This design was run with a modified .lib file in place of the original IHP SG13G2 PDK's. Gate delays, capacitances and power were changed (see the excerpt below), so these are not the results of the original IHP SG13G2. The PDK's .lef, .gds and wire RC files are unchanged.

===== config.mk =====
export PLATFORM = ihp-sg13g2
export DESIGN_NAME = fc_lif_layer
export DESIGN_NICKNAME = d
export VERILOG_FILES = /design/src/rtl/snn_fc_pkg.sv /design/src/rtl/fc_lif_layer_lif.sv /design/src/rtl/fc_lif_layer.sv
export SDC_FILE = /design/constraint.sdc
export NUM_CORES = 1
export LEC_CHECK = 0
export BUFFER_PORTS_ARGS = -buffer_cell sg13g2_buf_1
export CORE_MARGIN = 20
export CORE_UTILIZATION = 35
export CTS_CLUSTER_DIAMETER = 50
export DETAILED_ROUTE_END_ITERATION = 8
export LIB_FILES = /design/modified/sg13g2_stdcell_typ_1p20V_25C.lib
export PLACE_DENSITY = 0.62
export SYNTH_ARGS = -nofsm -noshare
export SYNTH_HDL_FRONTEND = slang
export SYNTH_SLANG_ARGS = --single-unit

===== constraint.sdc =====
create_clock -name clk -period 7.9 [get_ports clk]
set_input_delay 0.79 -clock clk [delete_from_list [all_inputs] [get_ports clk]]
set_output_delay 0.79 -clock clk [all_outputs]
set_load 0.05 [all_outputs]

===== src/rtl/snn_fc_pkg.sv =====
// Shared types, constants and the 16-bit narrowing helper for the FC spiking layer.
// Latency: n/a (declarations and a pure function only).
// Backpressure: n/a.
// Build option: FC_SAT_EN selects saturating narrow16; otherwise it wraps (two's complement).
package snn_fc_pkg;

    localparam int Q_W         = 16;   // Q3.13 membrane / weight width
    localparam int X_W         = 3;    // unsigned Q1.2 pooled input width
    localparam int X_FRAC      = 2;    // fractional bits of the input, removed after the multiply
    localparam int DECAY_SHIFT = 2;    // leak = v * 0.25
    localparam int NARROW_IN_W = 48;   // widest sum narrow16 accepts

    localparam logic signed [Q_W-1:0] THRESH = 16'sh1000;   // 0.5 in Q3.13

    localparam logic signed [NARROW_IN_W-1:0] Q_MAX = 48'sd32767;
    localparam logic signed [NARROW_IN_W-1:0] Q_MIN = -48'sd32768;

    typedef enum logic [2:0] {
        IDLE,
        FETCH,
        MAC,
        UPDATE,
        DONE
    } fc_state_t;

    // Reduce a wide signed sum to Q3.13.
    function automatic logic signed [Q_W-1:0] narrow16(input logic signed [NARROW_IN_W-1:0] a);
`ifdef FC_SAT_EN
        if (a > Q_MAX) begin
            return 16'sh7FFF;
        end else if (a < Q_MIN) begin
            return 16'sh8000;
        end else begin
            return a[Q_W-1:0];
        end
`else
        return a[Q_W-1:0];
`endif
    endfunction

endpackage


===== src/rtl/fc_lif_layer_lif.sv =====
// Combinational LIF membrane update: v_new = narrow16(acc + leak), spike = v_new >= 0.5.
// Latency: 0 cycles (pure combinational).
// Backpressure: none; output follows inputs.
// Ports: acc (signed ACC_W weighted sum incl. bias), v_old/s_old (stored neuron state),
//        v_new (Q3.13 membrane), spike (threshold crossing). Saturation set by FC_SAT_EN.
module lif_update
    import snn_fc_pkg::*;
#(
    parameter int ACC_W = 24
) (
    input  logic signed [ACC_W-1:0] acc,
    input  logic signed [Q_W-1:0]   v_old,
    input  logic                    s_old,
    output logic signed [Q_W-1:0]   v_new,
    output logic                    spike
);

    logic signed [Q_W-1:0] leak_sh;
    logic signed [Q_W-1:0] leak;
    logic signed [ACC_W:0] sum;

    always_comb begin
        // Kept as its own signed assignment so the arithmetic shift is never
        // demoted to a logical one by an unsigned operand in the mux below.
        leak_sh = v_old >>> DECAY_SHIFT;
        // A neuron that spiked last step restarts from zero: no carried leak.
        leak    = s_old ? 16'sh0000 : leak_sh;
        sum     = (ACC_W+1)'(acc) + (ACC_W+1)'(leak);
        v_new   = narrow16(NARROW_IN_W'(sum));
        spike   = (v_new >= THRESH);
    end

endmodule


===== src/rtl/fc_lif_layer.sv =====
// Fully-connected LIF layer: N_OUT neurons, each a serial MAC over N_IN pooled inputs plus bias.
// Latency: N_IN+3 cycles per neuron; done pulses N_OUT*(N_IN+3)+1 cycles after the start edge.
// Backpressure: none; start is ignored while busy, weight BRAM must return data 1 cycle after w_rd_en.
// Ports: start/clear_state (sampled in IDLE), x_in (latched at start), w_rd_en/w_addr/w_data
//        (weight BRAM), busy/done (status), spike_out/v_out (persistent neuron state).
// Build option: FC_SAT_EN makes the membrane narrowing saturate instead of wrap.
module fc_lif_layer
    import snn_fc_pkg::*;
#(
    parameter int N_IN  = 49,
    parameter int N_OUT = 10,
    parameter int AW    = 10,
    parameter int ACC_W = 24
) (
    input  logic                   clk,
    input  logic                   rst,
    input  logic                   start,
    input  logic                   clear_state,
    input  logic [N_IN*X_W-1:0]    x_in,
    output logic                   w_rd_en,
    output logic [AW-1:0]          w_addr,
    input  logic [Q_W-1:0]         w_data,
    output logic                   busy,
    output logic                   done,
    output logic [N_OUT-1:0]       spike_out,
    output logic [N_OUT*Q_W-1:0]   v_out
);

    localparam int IDX_W = $clog2(N_IN + 1);
    localparam int N_W   = (N_OUT > 1) ? $clog2(N_OUT) : 1;

    localparam logic [IDX_W-1:0] LAST_IDX = IDX_W'(N_IN);     // bias word index
    localparam logic [N_W-1:0]   LAST_N   = N_W'(N_OUT - 1);

    fc_state_t state;
    fc_state_t state_nxt;

    logic [IDX_W-1:0]            idx;        // word index within the current neuron
    logic [IDX_W-1:0]            rd_idx_q;   // index of the word arriving on w_data
    logic                        rd_vld_q;   // w_data carries a word this cycle
    logic [N_W-1:0]              n_cnt;
    logic [AW-1:0]               addr;
    logic [(N_IN+1)*X_W-1:0]     x_q;        // padded with a zero element at the bias slot
    logic signed [ACC_W-1:0]     acc;
    logic [N_OUT*Q_W-1:0]        v_q;
    logic [N_OUT-1:0]            s_q;

    logic [X_W-1:0]              x_sel;
    logic signed [Q_W+X_W:0]     prod;
    logic signed [Q_W+X_W:0]     prod_sh;
    logic signed [ACC_W-1:0]     mac_term;

    logic signed [Q_W-1:0]       v_old;
    logic                        s_old;
    logic signed [Q_W-1:0]       v_new;
    logic                        spike_new;

    // ------------------------------------------------------------------
    // FSM: state register
    // ------------------------------------------------------------------
    always_ff @(posedge clk) begin
        if (rst) begin
            state <= IDLE;
        end else begin
            state <= state_nxt;
        end
    end

    // ------------------------------------------------------------------
    // FSM: next state
    // ------------------------------------------------------------------
    always_comb begin
        state_nxt = state;
        unique case (state)
            IDLE:    if (start) state_nxt = FETCH;
            // The last fetch issues the bias read; one MAC cycle drains it.
            FETCH:   if (idx == LAST_IDX) state_nxt = MAC;
            MAC:     state_nxt = UPDATE;
            UPDATE:  state_nxt = (n_cnt == LAST_N) ? DONE : FETCH;
            DONE:    state_nxt = IDLE;
            default: state_nxt = IDLE;
        endcase
    end

    // ------------------------------------------------------------------
    // FSM: outputs
    // ------------------------------------------------------------------
    always_comb begin
        w_rd_en = (state == FETCH);
        busy    = (state != IDLE);
        done    = (state == DONE);
    end

    assign w_addr    = addr;
    assign spike_out = s_q;
    assign v_out     = v_q;

    // ------------------------------------------------------------------
    // MAC operand: weight * {0,x} in Q3.13 x Q1.2, rescaled back to Q3.13.
    // ------------------------------------------------------------------
    always_comb begin
        x_sel   = x_q[rd_idx_q*X_W +: X_W];
        prod    = (Q_W+X_W+1)'($signed(w_data)) * (Q_W+X_W+1)'($signed({1'b0, x_sel}));
        prod_sh = prod >>> X_FRAC;
        if (rd_idx_q == LAST_IDX) begin
            mac_term = ACC_W'($signed(w_data));
        end else begin
            mac_term = ACC_W'(prod_sh);
        end
    end

    // ------------------------------------------------------------------
    // LIF update for the neuron currently being finished
    // ------------------------------------------------------------------
    assign v_old = $signed(v_q[n_cnt*Q_W +: Q_W]);
    assign s_old = s_q[n_cnt];

    lif_update #(
        .ACC_W (ACC_W)
    ) u_lif (
        .acc   (acc),
        .v_old (v_old),
        .s_old (s_old),
        .v_new (v_new),
        .spike (spike_new)
    );

    // ------------------------------------------------------------------
    // Datapath
    // ------------------------------------------------------------------
    always_ff @(posedge clk) begin
        if (rst) begin
            idx      <= '0;
            rd_idx_q <= '0;
            rd_vld_q <= 1'b0;
            n_cnt    <= '0;
            addr     <= '0;
            x_q      <= '0;
            acc      <= '0;
            v_q      <= '0;
            s_q      <= '0;
        end else begin
            // Read-data tracking: the BRAM answers one cycle after each fetch.
            rd_vld_q <= (state == FETCH);
            rd_idx_q <= idx;

            if (rd_vld_q) begin
                acc <= acc + mac_term;
            end

            unique case (state)
                IDLE: begin
                    if (clear_state) begin
                        v_q <= '0;
                        s_q <= '0;
                    end
                    if (start) begin
                        x_q   <= {X_W'(0), x_in};
                        n_cnt <= '0;
                        idx   <= '0;
                        addr  <= '0;
                        acc   <= '0;
                    end
                end
                FETCH: begin
                    // Neurons are laid out back to back, so the address simply
                    // keeps counting across neuron boundaries.
                    addr <= addr + 1'b1;
                    idx  <= (idx == LAST_IDX) ? '0 : idx + 1'b1;
                end
                UPDATE: begin
                    v_q[n_cnt*Q_W +: Q_W] <= v_new;
                    s_q[n_cnt]            <= spike_new;
                    acc                   <= '0;
                    if (n_cnt != LAST_N) begin
                        n_cnt <= n_cnt + 1'b1;
                    end
                end
                default: begin
                end
            endcase
        end
    end

endmodule


===== ihp-sg13g2_excerpts/config.mk =====
# Some lines of ihp-sg13g2/config.mk
# A value set with ?= is a default, which the design's own settings replace.
export DONT_USE_CELLS += \
sg13g2_lgcp_1 \
sg13g2_sighold \
sg13g2_slgcp_1 \
sg13g2_dfrbp_2
export IO_PLACER_V ?= Metal2
export IO_PLACER_H ?= Metal3
export CORE_MARGIN ?= 17.5
export PLACE_DENSITY ?= 0.65
export MIN_ROUTING_LAYER    ?= Metal2
export MAX_ROUTING_LAYER    ?= Metal5

===== ihp-sg13g2_excerpts/tech.lef =====
# Some lines of ihp-sg13g2/lef/sg13g2_tech.lef
LAYER Metal1
  TYPE ROUTING ;
  DIRECTION HORIZONTAL ;
  PITCH 0.42 ;
  WIDTH 0.16 ;
END Metal1
LAYER Metal2
  TYPE ROUTING ;
  DIRECTION VERTICAL ;
  PITCH 0.48 ;
  WIDTH 0.20 ;
END Metal2
LAYER Metal3
  TYPE ROUTING ;
  DIRECTION HORIZONTAL ;
  PITCH 0.42 ;
  WIDTH 0.20 ;
END Metal3
LAYER Metal4
  TYPE ROUTING ;
  DIRECTION VERTICAL ;
  PITCH 0.48 ;
  WIDTH 0.20 ;
END Metal4
LAYER Metal5
  TYPE ROUTING ;
  DIRECTION HORIZONTAL ;
  PITCH 0.42 ;
  WIDTH 0.20 ;
END Metal5
# Some lines of ihp-sg13g2/lef/sg13g2_stdcell.lef
SITE CoreSite
  CLASS CORE ;
  SIZE 0.48 BY 3.78 ;
END CoreSite

===== ihp-sg13g2_excerpts/setRC.tcl =====
# Some lines of ihp-sg13g2/setRC.tcl
# Resistance in kohm and capacitance in pF, per um of wire. Final timing uses extracted values instead.
set_layer_rc -layer Metal2 -resistance 2.53519E-03 -capacitance 1.69121E-04
set_layer_rc -layer Metal3 -resistance 1.54329E-03 -capacitance 1.82832E-04
set_layer_rc -layer Metal4 -resistance 6.31424E-04 -capacitance 1.66454E-04
set_layer_rc -layer Metal5 -resistance 6.84051E-04 -capacitance 8.57431E-05
set_wire_rc -signal -resistance 2.07259E-03 -capacitance 1.73072E-04
set_wire_rc -clock -resistance 2.48603E-03 -capacitance 1.44812E-04

===== ihp-sg13g2_excerpts/modified/cells.lib =====
/* modified .lib (not the original values) */
/* Excerpt of the modified library that the flow read. It holds, for a selection of cell families,
   the type with the most total area after synthesis of the first run. It also covers part of the
   worst setup path after synthesis of the first run. Some of that path's arcs have their delay
   table, with only the index points near the path's slews and loads. Of an arc's conditions, only
   those that set its delay on the path are kept. Further tables are examples, with their first few
   index points only. Everything else is left out. */
/* /design/modified/sg13g2_stdcell_typ_1p20V_25C.lib (modified) */
library (sg13g2_stdcell_typ_1p20V_25C) {
  delay_model : table_lookup;
  capacitive_load_unit (1,pf);
  leakage_power_unit : "1pW";
  time_unit : "1ns";
  voltage_unit : "1V";
  nom_voltage : 1.2;
  power_lut_template (POWER_7x7ds1) {
    variable_1 : input_transition_time;
    variable_2 : total_output_net_capacitance;
  }
  lu_table_template (TIMING_DELAY_7x7ds1) {
    variable_1 : input_net_transition;
    variable_2 : total_output_net_capacitance;
  }
  power_lut_template (passive_POWER_7x1ds1) {
    variable_1 : input_transition_time;
  }
  cell (sg13g2_a21o_1) {
    area : 12.7008;
    pin (X) {
      direction : "output";
      function : "((A1*A2)+B1)";
      max_capacitance : 0.3;
      timing () {
        related_pin : "A2";
        timing_sense : positive_unate;
        timing_type : combinational;
        when : "!B1";
        cell_fall (TIMING_DELAY_7x7ds1) {
          index_1 ("0.0966, 0.174, 0.3294");
          index_2 ("0.001, 0.0234, 0.039");
          values ( \
            "0.217477, 0.324954, 0.384549", \
            "0.253362, 0.363111, 0.423195", \
            "0.306916, 0.421691, 0.482462" \
          );
        }
      }
    }
    pin (A1) {
      direction : "input";
      capacitance : 0.00244582;
    }
    pin (A2) {
      direction : "input";
      capacitance : 0.00252661;
    }
    pin (B1) {
      direction : "input";
      capacitance : 0.00236847;
    }
  }
  cell (sg13g2_a21oi_1) {
    area : 9.072;
    cell_leakage_power : 82.4234;
    pin (Y) {
      direction : "output";
      function : "!((A1*A2)+B1)";
      max_capacitance : 0.3;
      internal_power () {
        related_pin : "B1";
        rise_power (POWER_7x7ds1) {
          index_1 ("0.0186, 0.0966");
          index_2 ("0.001, 0.0234, 0.039");
          values ( \
            "0.00134492, 0.00161325, 0.0015885", \
            "0.00130927, 0.00146401, 0.00149281" \
          );
        }
      }
    }
    pin (A1) {
      direction : "input";
      capacitance : 0.00271253;
    }
    pin (A2) {
      direction : "input";
      capacitance : 0.00274454;
    }
    pin (B1) {
      direction : "input";
      capacitance : 0.00259046;
    }
  }
  cell (sg13g2_and2_1) {
    area : 9.072;
    cell_leakage_power : 149.995;
    pin (X) {
      direction : "output";
      function : "(A*B)";
      max_capacitance : 0.3;
    }
    pin (A) {
      direction : "input";
      capacitance : 0.00231373;
    }
    pin (B) {
      direction : "input";
      capacitance : 0.00230787;
    }
  }
  cell (sg13g2_and4_1) {
    area : 14.5152;
    pin (X) {
      direction : "output";
      function : "(A*B*C*D)";
      max_capacitance : 0.3;
      timing () {
        related_pin : "B";
        timing_sense : positive_unate;
        timing_type : combinational;
        cell_rise (TIMING_DELAY_7x7ds1) {
          index_1 ("0.0966, 0.174");
          index_2 ("0.001, 0.0234, 0.039");
          values ( \
            "0.298387, 0.457035, 0.543368", \
            "0.343064, 0.504488, 0.591172" \
          );
        }
      }
    }
    pin (A) {
      direction : "input";
      capacitance : 0.00215649;
    }
    pin (B) {
      direction : "input";
      capacitance : 0.00227117;
    }
    pin (C) {
      direction : "input";
      capacitance : 0.00226698;
    }
    pin (D) {
      direction : "input";
      capacitance : 0.00227423;
    }
  }
  cell (sg13g2_buf_1) {
    area : 7.2576;
    cell_leakage_power : 92.6663;
    pin (X) {
      direction : "output";
      function : "A";
      max_capacitance : 0.3;
    }
    pin (A) {
      direction : "input";
      capacitance : 0.00255763;
    }
  }
  cell (sg13g2_buf_4) {
    area : 14.5152;
    pin (X) {
      direction : "output";
      function : "A";
      max_capacitance : 1.2;
      timing () {
        related_pin : "A";
        timing_sense : positive_unate;
        timing_type : combinational;
        cell_rise (TIMING_DELAY_7x7ds1) {
          index_1 ("0.0966, 0.174");
          index_2 ("0.001, 0.0936");
          values ( \
            "0.117064, 0.196928", \
            "0.147752, 0.230187" \
          );
        }
      }
    }
    pin (A) {
      direction : "input";
      capacitance : 0.00418343;
    }
  }
  cell (sg13g2_dfrbpq_1) {
    area : 48.9888;
    cell_leakage_power : 735.143;
    pin (Q) {
      direction : "output";
      function : "IQ";
      max_capacitance : 0.3;
      timing () {
        related_pin : "CLK";
        timing_sense : non_unate;
        timing_type : rising_edge;
        cell_rise (TIMING_DELAY_7x7ds1) {
          index_1 ("0.0186, 0.0966");
          index_2 ("0.001, 0.0234");
          values ( \
            "0.214147, 0.303532", \
            "0.26562, 0.355792" \
          );
        }
      }
    }
    pin (CLK) {
      direction : "input";
      capacitance : 0.00312974;
      internal_power () {
        rise_power (passive_POWER_7x1ds1) {
          index_1 ("0.0186, 0.0966");
          values ( \
            "0.00950025, 0.00916803" \
          );
        }
      }
    }
    pin (D) {
      direction : "input";
      capacitance : 0.00160417;
    }
    pin (RESET_B) {
      direction : "input";
      capacitance : 0.00574793;
    }
    ff (IQ,IQN) {
      clear : "RESET_B'";
      clocked_on : "CLK";
      next_state : "D";
    }
  }
  cell (sg13g2_inv_1) {
    area : 5.4432;
    cell_leakage_power : 57.3329;
    pin (Y) {
      direction : "output";
      function : "!(A)";
      max_capacitance : 0.3;
      timing () {
        related_pin : "A";
        timing_sense : negative_unate;
        timing_type : combinational;
        cell_rise (TIMING_DELAY_7x7ds1) {
          index_1 ("0.0186, 0.0966, 0.174");
          index_2 ("0.001, 0.0234, 0.039");
          values ( \
            "0.0275567, 0.113762, 0.171704", \
            "0.0533768, 0.170688, 0.230938", \
            "0.0662755, 0.21578, 0.283058" \
          );
        }
      }
    }
    pin (A) {
      direction : "input";
      capacitance : 0.00324022;
    }
  }
  cell (sg13g2_mux2_1) {
    area : 18.144;
    cell_leakage_power : 369.509;
    pin (X) {
      direction : "output";
      function : "(!S*A0)+(S*A1)";
      max_capacitance : 0.3;
      timing () {
        related_pin : "S";
        timing_sense : negative_unate;
        timing_type : combinational;
        when : "(A0 * !A1)";
        cell_fall (TIMING_DELAY_7x7ds1) {
          index_1 ("0.0186, 0.0966");
          index_2 ("0.001, 0.0234");
          values ( \
            "0.257809, 0.380712", \
            "0.319905, 0.442674" \
          );
        }
      }
    }
    pin (A0) {
      direction : "input";
      capacitance : 0.00247469;
    }
    pin (A1) {
      direction : "input";
      capacitance : 0.0025673;
    }
    pin (S) {
      direction : "input";
      capacitance : 0.00449478;
    }
  }
  cell (sg13g2_nand2_1) {
    area : 7.2576;
    cell_leakage_power : 67.4338;
    pin (Y) {
      direction : "output";
      function : "!(A*B)";
      max_capacitance : 0.3;
      internal_power () {
        related_pin : "B";
        rise_power (POWER_7x7ds1) {
          index_1 ("0.0186, 0.0966, 0.174");
          index_2 ("0.001, 0.0234, 0.039");
          values ( \
            "0.00157288, 0.00169185, 0.00167195", \
            "0.00144987, 0.00158208, 0.00158627", \
            "0.00154368, 0.00153236, 0.00156228" \
          );
        }
      }
    }
    pin (A) {
      direction : "input";
      capacitance : 0.00277049;
    }
    pin (B) {
      direction : "input";
      capacitance : 0.002859;
    }
  }
  cell (sg13g2_nand3_1) {
    area : 9.072;
    pin (Y) {
      direction : "output";
      function : "!(A*B*C)";
      max_capacitance : 0.3;
      timing () {
        related_pin : "A";
        timing_sense : negative_unate;
        timing_type : combinational;
        cell_fall (TIMING_DELAY_7x7ds1) {
          index_1 ("0.174, 0.3294, 0.6408");
          index_2 ("0.001, 0.0234");
          values ( \
            "0.127593, 0.37597", \
            "0.161138, 0.463698", \
            "0.209864, 0.598517" \
          );
        }
      }
    }
    pin (A) {
      direction : "input";
      capacitance : 0.00276458;
    }
    pin (B) {
      direction : "input";
      capacitance : 0.00288911;
    }
    pin (C) {
      direction : "input";
      capacitance : 0.00286;
    }
  }
  cell (sg13g2_nor2_1) {
    area : 7.2576;
    cell_leakage_power : 77.9481;
    pin (Y) {
      direction : "output";
      function : "!(A+B)";
      max_capacitance : 0.3;
      timing () {
        related_pin : "A";
        timing_sense : negative_unate;
        timing_type : combinational;
        cell_fall (TIMING_DELAY_7x7ds1) {
          index_1 ("0.174, 0.3294");
          index_2 ("0.001, 0.0234, 0.039");
          values ( \
            "0.109746, 0.261764, 0.333384", \
            "0.14304, 0.349882, 0.441083" \
          );
        }
      }
    }
    pin (A) {
      direction : "input";
      capacitance : 0.00285824;
    }
    pin (B) {
      direction : "input";
      capacitance : 0.00274392;
    }
  }
  cell (sg13g2_o21ai_1) {
    area : 9.072;
    cell_leakage_power : 121.574;
    pin (Y) {
      direction : "output";
      function : "!((A1+A2)*B1)";
      max_capacitance : 0.3;
      timing () {
        related_pin : "B1";
        timing_sense : negative_unate;
        timing_type : combinational;
        when : "(!A1 * A2)";
        cell_rise (TIMING_DELAY_7x7ds1) {
          index_1 ("0.0186, 0.0966");
          index_2 ("0.001, 0.0234, 0.039");
          values ( \
            "0.0419381, 0.166181, 0.249842", \
            "0.0799872, 0.23561, 0.32109" \
          );
        }
      }
    }
    pin (A1) {
      direction : "input";
      capacitance : 0.00367499;
    }
    pin (A2) {
      direction : "input";
      capacitance : 0.00364125;
    }
    pin (B1) {
      direction : "input";
      capacitance : 0.0034985;
    }
  }
  cell (sg13g2_or2_1) {
    area : 9.072;
    cell_leakage_power : 150.512;
    pin (X) {
      direction : "output";
      function : "(A+B)";
      max_capacitance : 0.3;
      timing () {
        related_pin : "A";
        timing_sense : positive_unate;
        timing_type : combinational;
        cell_fall (TIMING_DELAY_7x7ds1) {
          index_1 ("0.0186, 0.0966");
          index_2 ("0.001, 0.0234");
          values ( \
            "0.114983, 0.195146", \
            "0.151389, 0.232572" \
          );
        }
      }
    }
    pin (A) {
      direction : "input";
      capacitance : 0.00293781;
    }
    pin (B) {
      direction : "input";
      capacitance : 0.00273357;
    }
  }
  cell (sg13g2_tiehi) {
    area : 7.2576;
    cell_leakage_power : 42.3883;
    pin (L_HI) {
      direction : "output";
      function : "1";
    }
  }
  cell (sg13g2_xnor2_1) {
    area : 14.5152;
    cell_leakage_power : 159.709;
    pin (Y) {
      direction : "output";
      function : "!(A^B)";
      max_capacitance : 0.3;
      timing () {
        related_pin : "A";
        timing_sense : non_unate;
        timing_type : combinational;
        cell_rise (TIMING_DELAY_7x7ds1) {
          index_1 ("0.0186, 0.0966");
          index_2 ("0.001, 0.0234, 0.039");
          values ( \
            "0.0576599, 0.1976, 0.292928", \
            "0.0868541, 0.231698, 0.327412" \
          );
        }
      }
    }
    pin (A) {
      direction : "input";
      capacitance : 0.00556557;
    }
    pin (B) {
      direction : "input";
      capacitance : 0.00503743;
    }
  }
}

# results with the modified .lib
---- Word-level counts from Yosys, hierarchy flattened ----
Index checks and enable logic that the tools add are counted.
word-level totals
  register bits after elaboration ......... 371
  bits of input ports ..................... 167
  output and inout port bits .............. 183
  logic and storage cells ................. 74
operators by class
  add/sub/neg operators ................... 6
  multipliers ............................. 2
  $lt $le $gt $ge ......................... 3
  equal/unequal tests ..................... 12
  shift-type cells ........................ 4
  muxes and demuxes ....................... 27
  reductions and logical operators ........ 10
operators by type and width
  operator                                                             count
  case mux 160 bit (2 select lines)                                    1
  bitwise mux 160 bit                                                  1
  two-way mux 160 bit                                                  1
  variable shift 16 x 34 -> 160 bit, first input constant              1
  indexed part select 16 x 34 -> 160 bit                               1
  indexed part select 160 x 9 -> 16 bit                                1
  indexed part select 150 x 9 -> 3 bit                                 1
  two-way mux 24 bit                                                   3
  case mux 24 bit (2 select lines)                                     1
  case mux 10 bit (2 select lines)                                     2
  negator 8 -> 34 bit                                                  1
  adder 24 bit                                                         1
  multiplier 16 x 4 -> 20 bit                                          1
  two-way mux 10 bit                                                   2
  adder 16 bit                                                         1
  greater-or-equal comparator 16 x 14 -> 1 bit, second input constant  1
  two-way mux 16 bit                                                   1
  equality test 6 bit, second input constant                           2
  two-way mux 6 bit                                                    2
  case mux 3 bit (4 select lines)                                      1
  case mux 6 bit (2 select lines)                                      1
  adder 10 x 1 -> 10 bit, second input constant                        1
  bitwise mux 10 bit                                                   1
  two-way mux 3 bit                                                    3
  23 further kinds                                                     32

---- Depth between registers and ports, before layout ----
Gate-level depths: netlist of the first run.
  depth in word-level cells ............... 8
  mapped depth ............................ 34
  mapped depth without buffers ............ 23

---- Modules after synthesis ----
From an unflattened synthesis of the first run, not the netlist that was laid out.
unflattened totals
  cell total of the unflattened synthesis .. 2646
  area total of the unflattened synthesis .. 40772.0 um^2
by module, submodules not included
  module        times used  cells each  area an instance (um^2)  seq. area each (um^2)
  fc_lif_layer  1           2485        39119.1                  18174.8
  lif_update    1           161         1652.9                   0.0

---- Worst setup path after synthesis of the first run ----
OpenSTA, ideal clock, no wires.
  path type ............................... reg2reg
  from .................................... register rd_idx_q[0]
  to ...................................... register acc[15]
  setup time .............................. 181 ps
  arrival time ............................ 6100 ps
  required time ........................... 7719 ps
  slack ................................... 1620 ps
  cell stages (with the launch flop) ...... 32
  path buffers ............................ 9
  clock period less this slack ............ 6280 ps
  path through ............................ dfrbpq_1 buf_16 buf_16 buf_16 buf_8 mux2_1 a221oi_1 and4_1 buf_8 nor3_1 buf_1 a221oi_1 a22oi_1 buf_1 and2_1 a221oi_1 buf_1 o21ai_1 a221oi_1 xnor2_1 o21ai_1 nor2_1 a221oi_1 nand3_1 a21o_1 a22oi_1 buf_4 o21ai_1 or2_1 o21ai_1 and4_1 mux2_1
between the ends
  longest elaborated chain between the ends .. 8
  elaborated cells between the ends (all ways) .. 9
  classes of those cells .................. 1 x add/sub; 2 x mul; 1 x eq/ne; 1 x shift; 4 x mux
RTL lines
  element                               line                 text
  start, declared                       fc_lif_layer.sv:39   logic [IDX_W-1:0] rd_idx_q;
  start signal, assigned                fc_lif_layer.sv:145  rd_idx_q <= idx;
  multiplier 6 x 2 -> 8 bit             fc_lif_layer.sv:102  x_sel = x_q[rd_idx_q*X_W +: X_W];
  indexed part select 150 x 9 -> 3 bit  fc_lif_layer.sv:102
  multiplier 16 x 4 -> 20 bit           fc_lif_layer.sv:103  prod = (Q_W+X_W+1)'($signed(w_data)) * (Q_W+X_W+1)'($signed({1'b0, x_sel}));
  two-way mux 24 bit *                  fc_lif_layer.sv:105  if (rd_idx_q == LAST_IDX) begin
  adder 24 bit *                        fc_lif_layer.sv:148  acc <= acc + mac_term;
  two-way mux 24 bit *                  fc_lif_layer.sv:147  if (rd_vld_q) begin
  two-way mux 24 bit                    fc_lif_layer.sv:157  if (start) begin
  case mux 24 bit (2 select lines) *    fc_lif_layer.sv:151  unique case (state)
  end signal, assigned                  fc_lif_layer.sv:148
  end, declared                         fc_lif_layer.sv:44   logic signed [ACC_W-1:0] acc;
Mark *: on every way between the ends. The rest lies on a longest branch, timed or not.
A chain may end at the register's enable or synchronous reset.

---- Worst setup path after layout of the first run ----
  from .................................... register rd_idx_q[0]
  to ...................................... register acc[13]
Same word-level chain as after synthesis.

---- The excerpt's cells in the synthesized netlist of the first run ----
cells by type
  cell type                      count  area (um^2)
  dfrbpq_1                       363    17782.9
  nand2_1                        524    3803.0
  a21oi_1                        323    2930.3
  buf_1                          247    1792.6
  nand3_1                        197    1787.2
  mux2_1                         86     1560.4
  o21ai_1                        124    1124.9
  nor2_1                         153    1110.4
  xnor2_1                        67     972.5
  and2_1                         55     499.0
  buf_4                          31     450.0
  inv_1                          51     277.6
  a21o_1                         21     266.7
  or2_1                          21     190.5
  and4_1                         9      130.6
  tiehi                          1      7.3
  types not in the excerpt (27)  414    5643.3
  all cells                      2687   40329.2

---- Slew, load and delay along the worst setup path after synthesis of the first run ----
OpenSTA, ideal clock, no wires.
start of the path
  path type ............................... reg2reg
  launch clock arrival .................... 0.0000 ns
arcs
  cell type       arc     transitions  slew at the input (ns)  load (pF)  cell delay (ns)
  dfrbpq_1        CLK->Q  rise->rise   0.0000                  0.0196     0.2759
  buf_16          A->X    rise->rise   0.1212                  0.0640     0.1187
  buf_16          A->X    rise->rise   0.0356                  0.0910     0.0853
  buf_16          A->X    rise->rise   0.0385                  0.0591     0.0802
  buf_8           A->X    rise->rise   0.0306                  0.0472     0.0830
  mux2_1          S->X    rise->fall   0.0387                  0.0027     0.2829
  a221oi_1        A2->Y   fall->rise   0.0644                  0.0053     0.2888
  and4_1          C->X    rise->rise   0.2259                  0.0098     0.4384
  buf_8           A->X    rise->rise   0.1280                  0.0245     0.1176
  nor3_1          C->Y    rise->fall   0.0320                  0.0025     0.0520
  buf_1           A->X    fall->fall   0.1257                  0.0208     0.1492
  a221oi_1        B2->Y   fall->rise   0.0765                  0.0029     0.2400
  [8 not listed]  -       -            -                       -          -
  o21ai_1         A2->Y   fall->rise   0.0988                  0.0085     0.2294
  nor2_1          A->Y    rise->fall   0.2038                  0.0027     0.1282
  a221oi_1        A2->Y   fall->rise   0.0852                  0.0086     0.3505
  nand3_1         A->Y    rise->fall   0.3028                  0.0025     0.1749
  a21o_1          A2->X   fall->fall   0.1364                  0.0028     0.2447
  a22oi_1         A1->Y   fall->rise   0.0469                  0.0044     0.1390
  buf_4           A->X    rise->rise   0.1448                  0.0164     0.1497
  o21ai_1         A1->Y   rise->fall   0.0409                  0.0058     0.1200
  or2_1           A->X    fall->fall   0.0893                  0.0057     0.1650
  o21ai_1         B1->Y   fall->rise   0.0458                  0.0023     0.0631
  and4_1          B->X    rise->rise   0.1154                  0.0045     0.3344
  mux2_1          S->X    rise->fall   0.0869                  0.0016     0.3156
at the end point
  arrival time ............................ 6.0997 ns
  required time ........................... 7.7193 ns
  slack ................................... 1.6196 ns

# results with the modified .lib
==> summary.txt, run 1 <==
Run status
  • Run status: finished with violations
  • Failing checks: max-fanout violations

Pwr
  • LEAKAGE: 3280 nW
  • Power per cell area: 92.0 nW/um2
  • Maximum vdd ir drop: 0.00211 V

Synthesis
  • Yosys warns: 1
  • Netlist Area Pre-Place: 40,300 um2
  • Synth area leader: dfrbpq_1
  • Largest family of logic cells by synthesized area: simple AND/OR/NAND/NOR gates
  • Post-synthesis sequential area ratio: 44.1%
  • Most frequent cell after synthesis: nand2_1
  • Simple-Gate Fraction of Synth Area: 24.4%
  • Avg Cell Area, Syn: 15.0 um2
  • Post-synthesis mux area share: 6.61%
  • Post-synth cell types: 43
  • XOR/XNOR Fraction of Synth Area: 2.92%
  • Synth area leaders: dfrbpq_1 (44%), nand2_1 (9.4%), a21oi_1 (7.3%)
  • Most common library cells after synthesis: nand2_1 (524), dfrbpq_1 (363), a21oi_1 (323)
  • Post-synthesis compound-gate area fraction: 14.3%
  • Top-area cell type share of the netlist area: 44.1%
  • Post-synthesis cell count: 2,687
  • Ys flop type: dfrbpq_1
  • Synthesized flop and latch total: 363

Critical path
  • Worst r2r src: rd_idx_q[0]
  • CP arrival: 7530 ps
  • CP Capture Type: flop
  • Crit path max-delay family: simple AND/OR/NAND/NOR gates
  • Critical path launch point type: flop
  • R2R cell count: 29
  • Critical Path RT: 8070 ps
  • R2R Path End: acc[13]
  • Worst path slowest cell: and4_2
  • CP max FO: 8
  • Reg-to-reg slack, setup: 540 ps
  • Worst setup path class: reg2reg
  • Buf+Inv Stages, Crit Path: 6
  • Max incr delay on CP: 490 ps

Placed design
  • DP Worst Slack: -50.1 ps
  • Routability cong.: 0.557
  • DP Cell Count: 3,358
  • Port Buffer Count: 349
  • Final HPWL DP: 88,300 um
  • Placed Area: 44,700 um2

Routing
  • Vias: 21.1k
  • Via/cell ratio: 5.95
  • Avg WL per Cell: 30.6 um
  • Drt pass-1 iters: 5
  • Post-Route WL: 108,000 um
  • Number of routed nets with antenna violations: 0
  • Initial drt markers: 1,148
  • DRC: 0

Finish
  • Filler cell count: 7,038
  • Final Cell Area: 50,000 um2
  • Area Growth Syn to Fin: 23.9%
  • Share of cells above drive strength 1: 5.20%
  • FF+latch area: 17,800 um2
  • Post-layout util: 43.8%
  • Multi-input gate area: 19,500 um2
  • Layout Nets: 3,644
  • Final std cells w/o fill: 3,536
  • Antenna cells: 0

STA
  • Rel. slew slack: 59.1%
  • Final period util: 93.1%
  • Post-route minimum period: 7360 ps
  • Final setup viols: 0
  • Clock Skews: 28.3 ps
  • Setup TNS: 0 ps
  • Number of failing hold endpoints at the final stage: 0
  • Fmax achieved: 0.136 GHz
  • Final Worst Setup Slack: 544 ps
  • RSZ-0062 raised after global routing: no
  • Pins over their fanout limit: 1
  • Final Max Tran Viols: 0
  • Worst-Margin Slew: 1030 ps

Global routing
  • Vias in the first global route: 21.2k
  • First-pass GRT wire length: 159,000 um
  • Largest net degree at the start of global routing: 17
  • Global route total overflow: 0
  • Initial antenna violation count: 0
  • Gr usage total: 9.60%

Clock network
  • Clk sinks: 363
  • CTS tree: done
  • CTS Root Cell: buf_16
  • Longest Clk Path Bufs: 3
  • Number of CTS-inserted buffers: 85
  • Clock transition at path regs: 20 ps
  • H-tree level count: 4
  • Worst-Skew Late Latency: 370 ps

Hold path
  • Hold path depth: 2
  • Hold worst-path end: x_q[7]
  • Hold crit path type: reg2reg
  • Hold path startpoint: x_q[7]

Floorplanning
  • Tapcells: 0
  • Area of the die: 144,000 um2
  • Die height: 379 um
  • Core area: 114,000 um2
  • Starting Density: 35.4%
  • FP Rows: 89
  • Die X: 379 um
  • IO Pins: 350

Job
  • Max Cap Violations: 0
how the worst max path moves through the flow:
stage	cells after the start	endpoint	start	slack (ps)
6_report	29	acc[13]	rd_idx_q[0]	540
3_3_place_gp	25	acc[15]	rd_idx_q[0]	270
2_1_floorplan	31	acc[15]	rd_idx_q[0]	1620
4_1_cts	26	acc[13]	rd_idx_q[0]	40
5_1_grt	26	acc[15]	rd_idx_q[0]	10
3_5_place_dp	25	acc[13]	rd_idx_q[0]	-50
layout by cell type (no fill, tap or decap), types with 6 or more instances in the layout:
cell,n
buf_1,633
nand2_1,524
dfrbpq_1,363
tiehi,363
a21oi_1,321
nand3_1,197
nor2_1,152
o21ai_1,124
buf_16,100
mux2_1,86
a22oi_1,82
inv_1,67
xnor2_1,67
nor2b_1,61
and2_1,55
nor3_1,39
a221oi_1,35
nand4_1,31
mux4_1,28
a21o_1,21
or2_1,21
nand2b_1,18
inv_2,16
xor2_1,14
nand3b_1,13
buf_2,12
and3_1,11
nor4_1,9
or3_1,9
buf_8,9
inv_4,9
nor4_2,8
and4_1,6
a21oi_2,6
flip-flops by register name, indices dropped and copies added (netlist names):
name / flops
state: 3
x_q: 147
acc: 16
idx: 6
n_cnt: 4
w_addr: 10
v_out: 160
rd_idx_q: 6
rd_vld_q: 1
spike_out: 10
metal layers:
layer   routed length [um]  global-route usage [%]  vias up
Metal1                   -                       -    10800
Metal3               50800                    16.3      573
Metal2               53300                    22.5     9693
Metal4                4010                   0.211        5
Metal5                  13                       0        -
worst register-to-register path: cells and delay by family (launching register included):
family | cells | stage delay [ps]
AOI/OAI and AO/OA | 9 | 1860
buffers and inverters | 6 | 890
and+or+nand+nor | 10 | 2570
DFF | 1 | 430
muxes | 4 | 1440
report_power, final:
part | internal (mW) | total [mW] | switching, mW
clock network | 1.15 | 1.99 | 0.841
logic | 0.104 | 0.363 | 0.259
registers | 2.21 | 2.24 | 0.0314
per-stage QoR:
| stage | hold slack [ps] | total power [mW] |
|---|---|---|
| after CTS | 450 | 4.60 |
| after global placement | 425 | 2.61 |
| after floorplan | 414 | 2.50 |
| after global routing | 471 | 4.74 |
| final | 445 | 4.60 |
| after detailed placement | 441 | 2.61 |
cell type report:
cell class | count | share of cell area (%)
inverter | 55 | 0.613
clock buffer | 109 | 9.50
sequential | 363 | 35.6
timing repair buffer | 646 | 9.44
clock inverter | 37 | 0.544
tie | 363 | 5.27
multi-input combinational | 1963 | 39.1
cell families after synthesis:
kind of cell / Yosys count
AND/OR/NAND/NOR: 1177
other: 1
XOR/XNOR: 81
flip-flops: 363
buffers and inverters: 360
multiplexers: 116
AO/OA/AOI/OAI: 589
repair_timing:
item	CTS	global route
hold buffers	0	0
setup endpoints to repair	2	26
setup buffers	0	32
cloned	0	0
gates resized for setup	1	9
pin swaps	0	19
(Power assumes the default switching activity.)
==> run 2, diff against run 1 <==
- CORE_UTILIZATION: 35 -> 55
- PLACE_DENSITY: 0.62 -> 0.87
# results with the modified .lib
==> run 2 against run 1 <==
- the flow still finishes with violations (max-fanout violations)
- cell count fell by 1.2%
- first-iteration DRC count up 100%
- core utilization grew 25 points
- routed wire length up 0.32%
- clock-buffer cell count is 20 lower
- sequential share of layout area grew 0.73 points
==> summary.txt, run 2 (synthesis results as in run 1) <==
Critical path
  • CP Capture Type: flop
  • Critical path launch point type: flop
  • Max incr delay on CP: 420 ps
  • CP arrival: 7770 ps
  • Worst setup path class: reg2reg
  • Buf+Inv Stages, Crit Path: 6
  • Crit path max-delay family: compound AO/OA/AOI/OAI gates
  • CP max FO: 8
  • Critical Path RT: 8170 ps
  • CP most frequent cell: o21ai_1
  • Worst path slowest cell: dfrbpq_1

Pwr
  • Sequential power share: 52.1%
  • Switching Power: 1.04 mW
  • LEAKAGE: 1460 nW
  • Switching power share of the total: 24.3%
  • Comb power frac: 8.5%
  • Maximum vdd ir drop: 0.00260 V
  • Clock power share: 39.4%
  • Int Pwr: 3.26 mW
  • Total power: 4.30 mW
  • Power per cell area: 87.8 nW/um2

Finish
  • Share of cells above drive strength 1: 4.58%
  • Commonest non-fill, non-tap cell in the layout: buf_1
  • Max reg flops: 160
  • Post-layout util: 68.5%
  • Final Cell Area: 49,000 um2
  • Antenna cells: 0
  • Layout Nets: 3,622
  • Commonest cells after routing, fill and taps aside: buf_1 (623), nand2_1 (524), dfrbpq_1 (363), tiehi (363), a21oi_1 (321)
  • Area Growth Syn to Fin: 21.5%

STA
  • Final setup viols: 0
  • Final period util: 94.9%
  • Number of failing hold endpoints at the final stage: 0
  • Setup TNS: 0 ps
  • Final Max Tran Viols: 0
  • RSZ-0062 raised after global routing: yes
  • Rel. slew slack: 62.6%
  • Clock Skews: 15.9 ps
  • Pins over their fanout limit: 1
  • Final Worst Setup Slack: 400 ps
  • Fmax achieved: 0.133 GHz
  • Post-route minimum period: 7500 ps
  • Worst-Margin Slew: 939 ps

Routing
  • Avg WL per Cell: 31.1 um
  • Vias: 23.0k
  • Initial drt markers: 2,317
  • DRC: 0
  • DRT Metal2 WL: 50,700 um
  • Drt pass-1 iters: 5
  • Via/cell ratio: 6.58
  • Post-Route WL: 108,000 um
  • Number of routed nets with antenna violations: 0
  • Routed wl Metal4: 11,800 um
  • WL Metal3: 44,700 um

Clock network
  • H-tree level count: 4
  • Clk sinks: 363
  • Number of CTS-inserted buffers: 74
  • CTS Root Cell: buf_8
  • Longest Clk Path Bufs: 3
  • CTS tree: done
  • Clock transition at path regs: 20 ps
  • Worst-Skew Late Latency: 450 ps

Floorplanning
  • Die height: 311 um
  • Die X: 311 um
  • Area of the die: 96,600 um2
  • Core area: 71,500 um2
  • IO Pins: 350
  • FP Rows: 70
  • Tapcells: 0
  • Starting Density: 56.4%

Placed design
  • Final HPWL DP: 84,300 um
  • DP Worst Slack: 4.06 ps
  • Placed Area: 44,700 um2
  • Port Buffer Count: 349
  • Routability cong.: 0.577

Global routing
  • Vias in the first global route: 21.7k
  • First-pass GRT wire length: 161,000 um
  • Global route total overflow: 0
  • Initial antenna violation count: 0
  • Largest net degree at the start of global routing: 17
  • Gr usage total: 14.2%

Run status
  • Run status: finished with violations
  • Failing checks: max-fanout violations

Hold path
  • Hold crit path type: reg2reg

Job
  • Max Cap Violations: 0
-- run 2: changes by cell type in the layout (fill, tap and decap cells not counted), moves of 3 or more --
| cell | previous run | this run |
|---|---|---|
| buf_2 | 12 | 9 |
| buf_16 | 100 | 82 |
| buf_1 | 633 | 623 |
| inv_2 | 16 | 11 |
| inv_1 | 67 | 60 |
-- run 2: power by group through the flow --
stage	clock [mW]	sequential [mW]	combinational (mW)
after floorplan	0	2.24	0.255
after global placement	0	2.26	0.327
after detailed placement	0	2.26	0.343
after CTS	1.69	2.24	0.348
after global routing	1.76	2.25	0.401
final	1.69	2.24	0.365
-- run 2: worst reg2reg max path, delay by kind of cell, from the launching register on --
family	cells	stage delay, ps
mux	3	1120
flops	1	420
simple gates	7	1790
compound gates	12	2760
buf+inv	6	1200
-- run 2: layout make-up --
cell class,count,area (um2)
Clock inverter,24,187
Inverter,55,307
Timing Repair Buffer,635,4660
Fill cell,3184,22500
Tie cell,363,2630
Clock buffer,89,3880
Sequential cell,363,17800
Multi-Input combinational cell,1963,19500
-- run 2: stage by stage --
step                cells  hold WS, ps
global placement     3356          429
CTS                  3473          449
detailed placement   3356          440
finish               3492          453
floorplan            3049          414
global route         3492          479
-- run 2: repair_timing --
action | 4_1_cts | 5_1_grt
setup endpoints to repair | 1 | 22
pin swaps | 2 | 15
resized for setup | 0 | 13
setup buffers | 4 | 19
gates cloned | 0 | 0
hold buffers | 0 | 0
-- run 2: final timing paths --
kind	depth (start not counted)	slack, ps	end	from
hold reg to reg	2	450	x_q[0]	x_q[0]
setup reg to reg	28	400	acc[15]	rd_idx_q[0]
hold / removal	2	450	x_q[0]	x_q[0]
setup / recovery	28	400	acc[15]	rd_idx_q[0]
-- run 2: layer usage --
metal / vias to the layer above / global-route usage (%) / share of wire [%]
Metal5: - / 0.324 / 1.1
Metal1: 10700 / - / -
Metal4: 115 / 2.48 / 11
Metal2: 10500 / 34.9 / 47
Metal3: 1594 / 20.7 / 41
==> run 3, diff against run 2 <==
- CELL_PAD_IN_SITES_DETAIL_PLACEMENT: default -> 0
- CELL_PAD_IN_SITES_GLOBAL_PLACEMENT: default -> 1
- CORE_UTILIZATION: 55 -> 46
- PLACE_DENSITY: 0.87 -> 0.92
# results with the modified .lib
==> run 3 against run 2 <==
- the flow still finishes with violations (max-fanout violations)
- core utilization fell by 11 points
- critical path depth grew 2
- global-route usage decreased by 2.2 points
- final area grew 0.78%
- register-to-register slack better by 60 ps
- setup slack better by 63 ps
- clock power grew 5%
- sequential power hardly changed
- combinational power hardly changed
- flip-flop and latch count stayed put
- routed wire length is 2.3% lower
- via count decreased by 5.2%
==> summary.txt, run 3 (synthesis results as in run 1) <==
Run status
  • Run status: finished with violations
  • Failing checks: max-fanout violations

Hold path
  • Hold crit path type: reg2reg

STA
  • Pins over their fanout limit: 1
  • Rel. slew slack: 54.5%
  • Post-route minimum period: 7440 ps
  • Clock Skews: 8.93 ps
  • Final period util: 94.1%
  • Final Max Tran Viols: 0
  • Final setup viols: 0
  • Fmax achieved: 0.134 GHz
  • Setup TNS: 0 ps
  • Worst-Margin Slew: 1140 ps
  • Final Worst Setup Slack: 463 ps
  • Number of failing hold endpoints at the final stage: 0
  • WHS: 450 ps

Routing
  • Via/cell ratio: 6.20
  • Drt pass-1 iters: 5
  • Avg WL per Cell: 30.2 um
  • Post-Route WL: 106,000 um
  • Vias: 21.8k
  • Routed wl Metal4: 6590 um
  • DRC: 0
  • DRT Metal2 WL: 53,600 um
  • Number of routed nets with antenna violations: 0
  • Initial drt markers: 1,508
  • WL Metal3: 45,500 um

Pwr
  • Total power: 4.38 mW
  • Switching Power: 1.06 mW
  • LEAKAGE: 2050 nW
  • Comb power frac: 8.3%
  • Int Pwr: 3.32 mW
  • Sequential power share: 51.2%
  • Power per cell area: 88.7 nW/um2
  • Clock power share: 40.6%
  • Switching power share of the total: 24.2%
  • Maximum vdd ir drop: 0.00218 V

Finish
  • Filler cell count: 4,676
  • Commonest non-fill, non-tap cell in the layout: buf_1
  • Layout Nets: 3,643
  • Final Cell Area: 49,400 um2
  • Antenna cells: 0
  • Share of cells above drive strength 1: 4.81%
  • Area Growth Syn to Fin: 22.4%
  • Final std cells w/o fill: 3,514
  • Commonest cells after routing, fill and taps aside: buf_1 (638), nand2_1 (524), dfrbpq_1 (363), tiehi (363), a21oi_1 (319)
  • Post-layout util: 57.4%
  • Max reg flops: 160

Global routing
  • Vias in the first global route: 21.3k
  • Gr usage total: 11.9%
  • First-pass GRT wire length: 157,000 um
  • Global route total overflow: 0
  • Initial antenna violation count: 0
  • Largest net degree at the start of global routing: 17

Clock network
  • Number of CTS-inserted buffers: 78
  • CTS tree: done
  • Longest Clk Path Bufs: 3
  • Hold buffers post-CTS: 0
  • CTS Root Cell: buf_16
  • Clk sinks: 363
  • Worst-Skew Late Latency: 350 ps
  • Clock transition at path regs: 30 ps
  • H-tree level count: 4

Critical path
  • Crit path max-delay family: simple AND/OR/NAND/NOR gates
  • CP most frequent cell: buf_1
  • Critical path launch point type: flop
  • Critical Path RT: 8070 ps
  • CP arrival: 7600 ps
  • CP max FO: 8
  • CP Capture Type: flop
  • Max incr delay on CP: 490 ps
  • Buf+Inv Stages, Crit Path: 7
  • Worst setup path class: reg2reg
  • Worst path slowest cell: and4_2

Floorplanning
  • Die X: 336 um
  • FP Rows: 77
  • Starting Density: 46.9%
  • Die height: 336 um
  • Tapcells: 0
  • IO Pins: 350
  • Area of the die: 113,000 um2
  • Core area: 86,100 um2

Job
  • Max Cap Violations: 0

Placed design
  • DP Worst Slack: 35.4 ps
  • DP Cell Count: 3,356
  • Port Buffer Count: 349
  • Placed Area: 44,600 um2
  • Final HPWL DP: 86,000 um
  • Routability cong.: 0.566
==> run 3: what timing repair did <==
| item | CTS | global route |
|---|---|---|
| setup endpoints to repair | 0 | 9 |
| resized for setup | 0 | 16 |
| setup buffers | 0 | 40 |
==> run 3: final timing paths <==
check                   start  slack (ps)  depth (start not counted)        to
setup reg to reg  rd_idx_q[1]         460                         30   acc[13]
hold reg to reg      x_q[141]         450                          2  x_q[141]
hold / removal       x_q[141]         450                          2  x_q[141]
setup / recovery  rd_idx_q[1]         460                         30   acc[13]
==> run 3: metal layers <==
| metal | vias up | GRT usage (%) | share of wire, % |
|---|---|---|---|
| Metal1 | 10800 | - | - |
| Metal2 | 10100 | 29.7 | 51 |
| Metal3 | 900 | 18.4 | 43 |
| Metal4 | 25 | 0.741 | 6.2 |
| Metal5 | - | 0 | 0.24 |
==> run 3: area by class of cell <==
class / instances / area [um2] / area share, %
repair buffers: 652 / 4770 / 9.66
inverters: 55 / 307 / 0.621
clock buffers: 96 / 4160 / 8.42
tie cells: 363 / 2630 / 5.34
clock inverters: 22 / 180 / 0.364
flip-flops and latches: 363 / 17800 / 36.0
multi-input cells: 1963 / 19500 / 39.6
==> run 3: power by group through the flow <==
stage                     Sequential [mW]  Combinational (mW)  Clock [mW]
after floorplan                      2.24               0.255           0
after global placement               2.26               0.335           0
after detailed placement             2.26               0.346           0
after CTS                            2.24               0.349        1.78
after global routing                 2.25               0.405        1.86
final                                2.24               0.363        1.78
==> run 3: worst min-delay path, cell delays in order (launching register included) <==
cell and delay, ps:
dfrbpq_1 240, nand2_1 60, a21oi_1 100
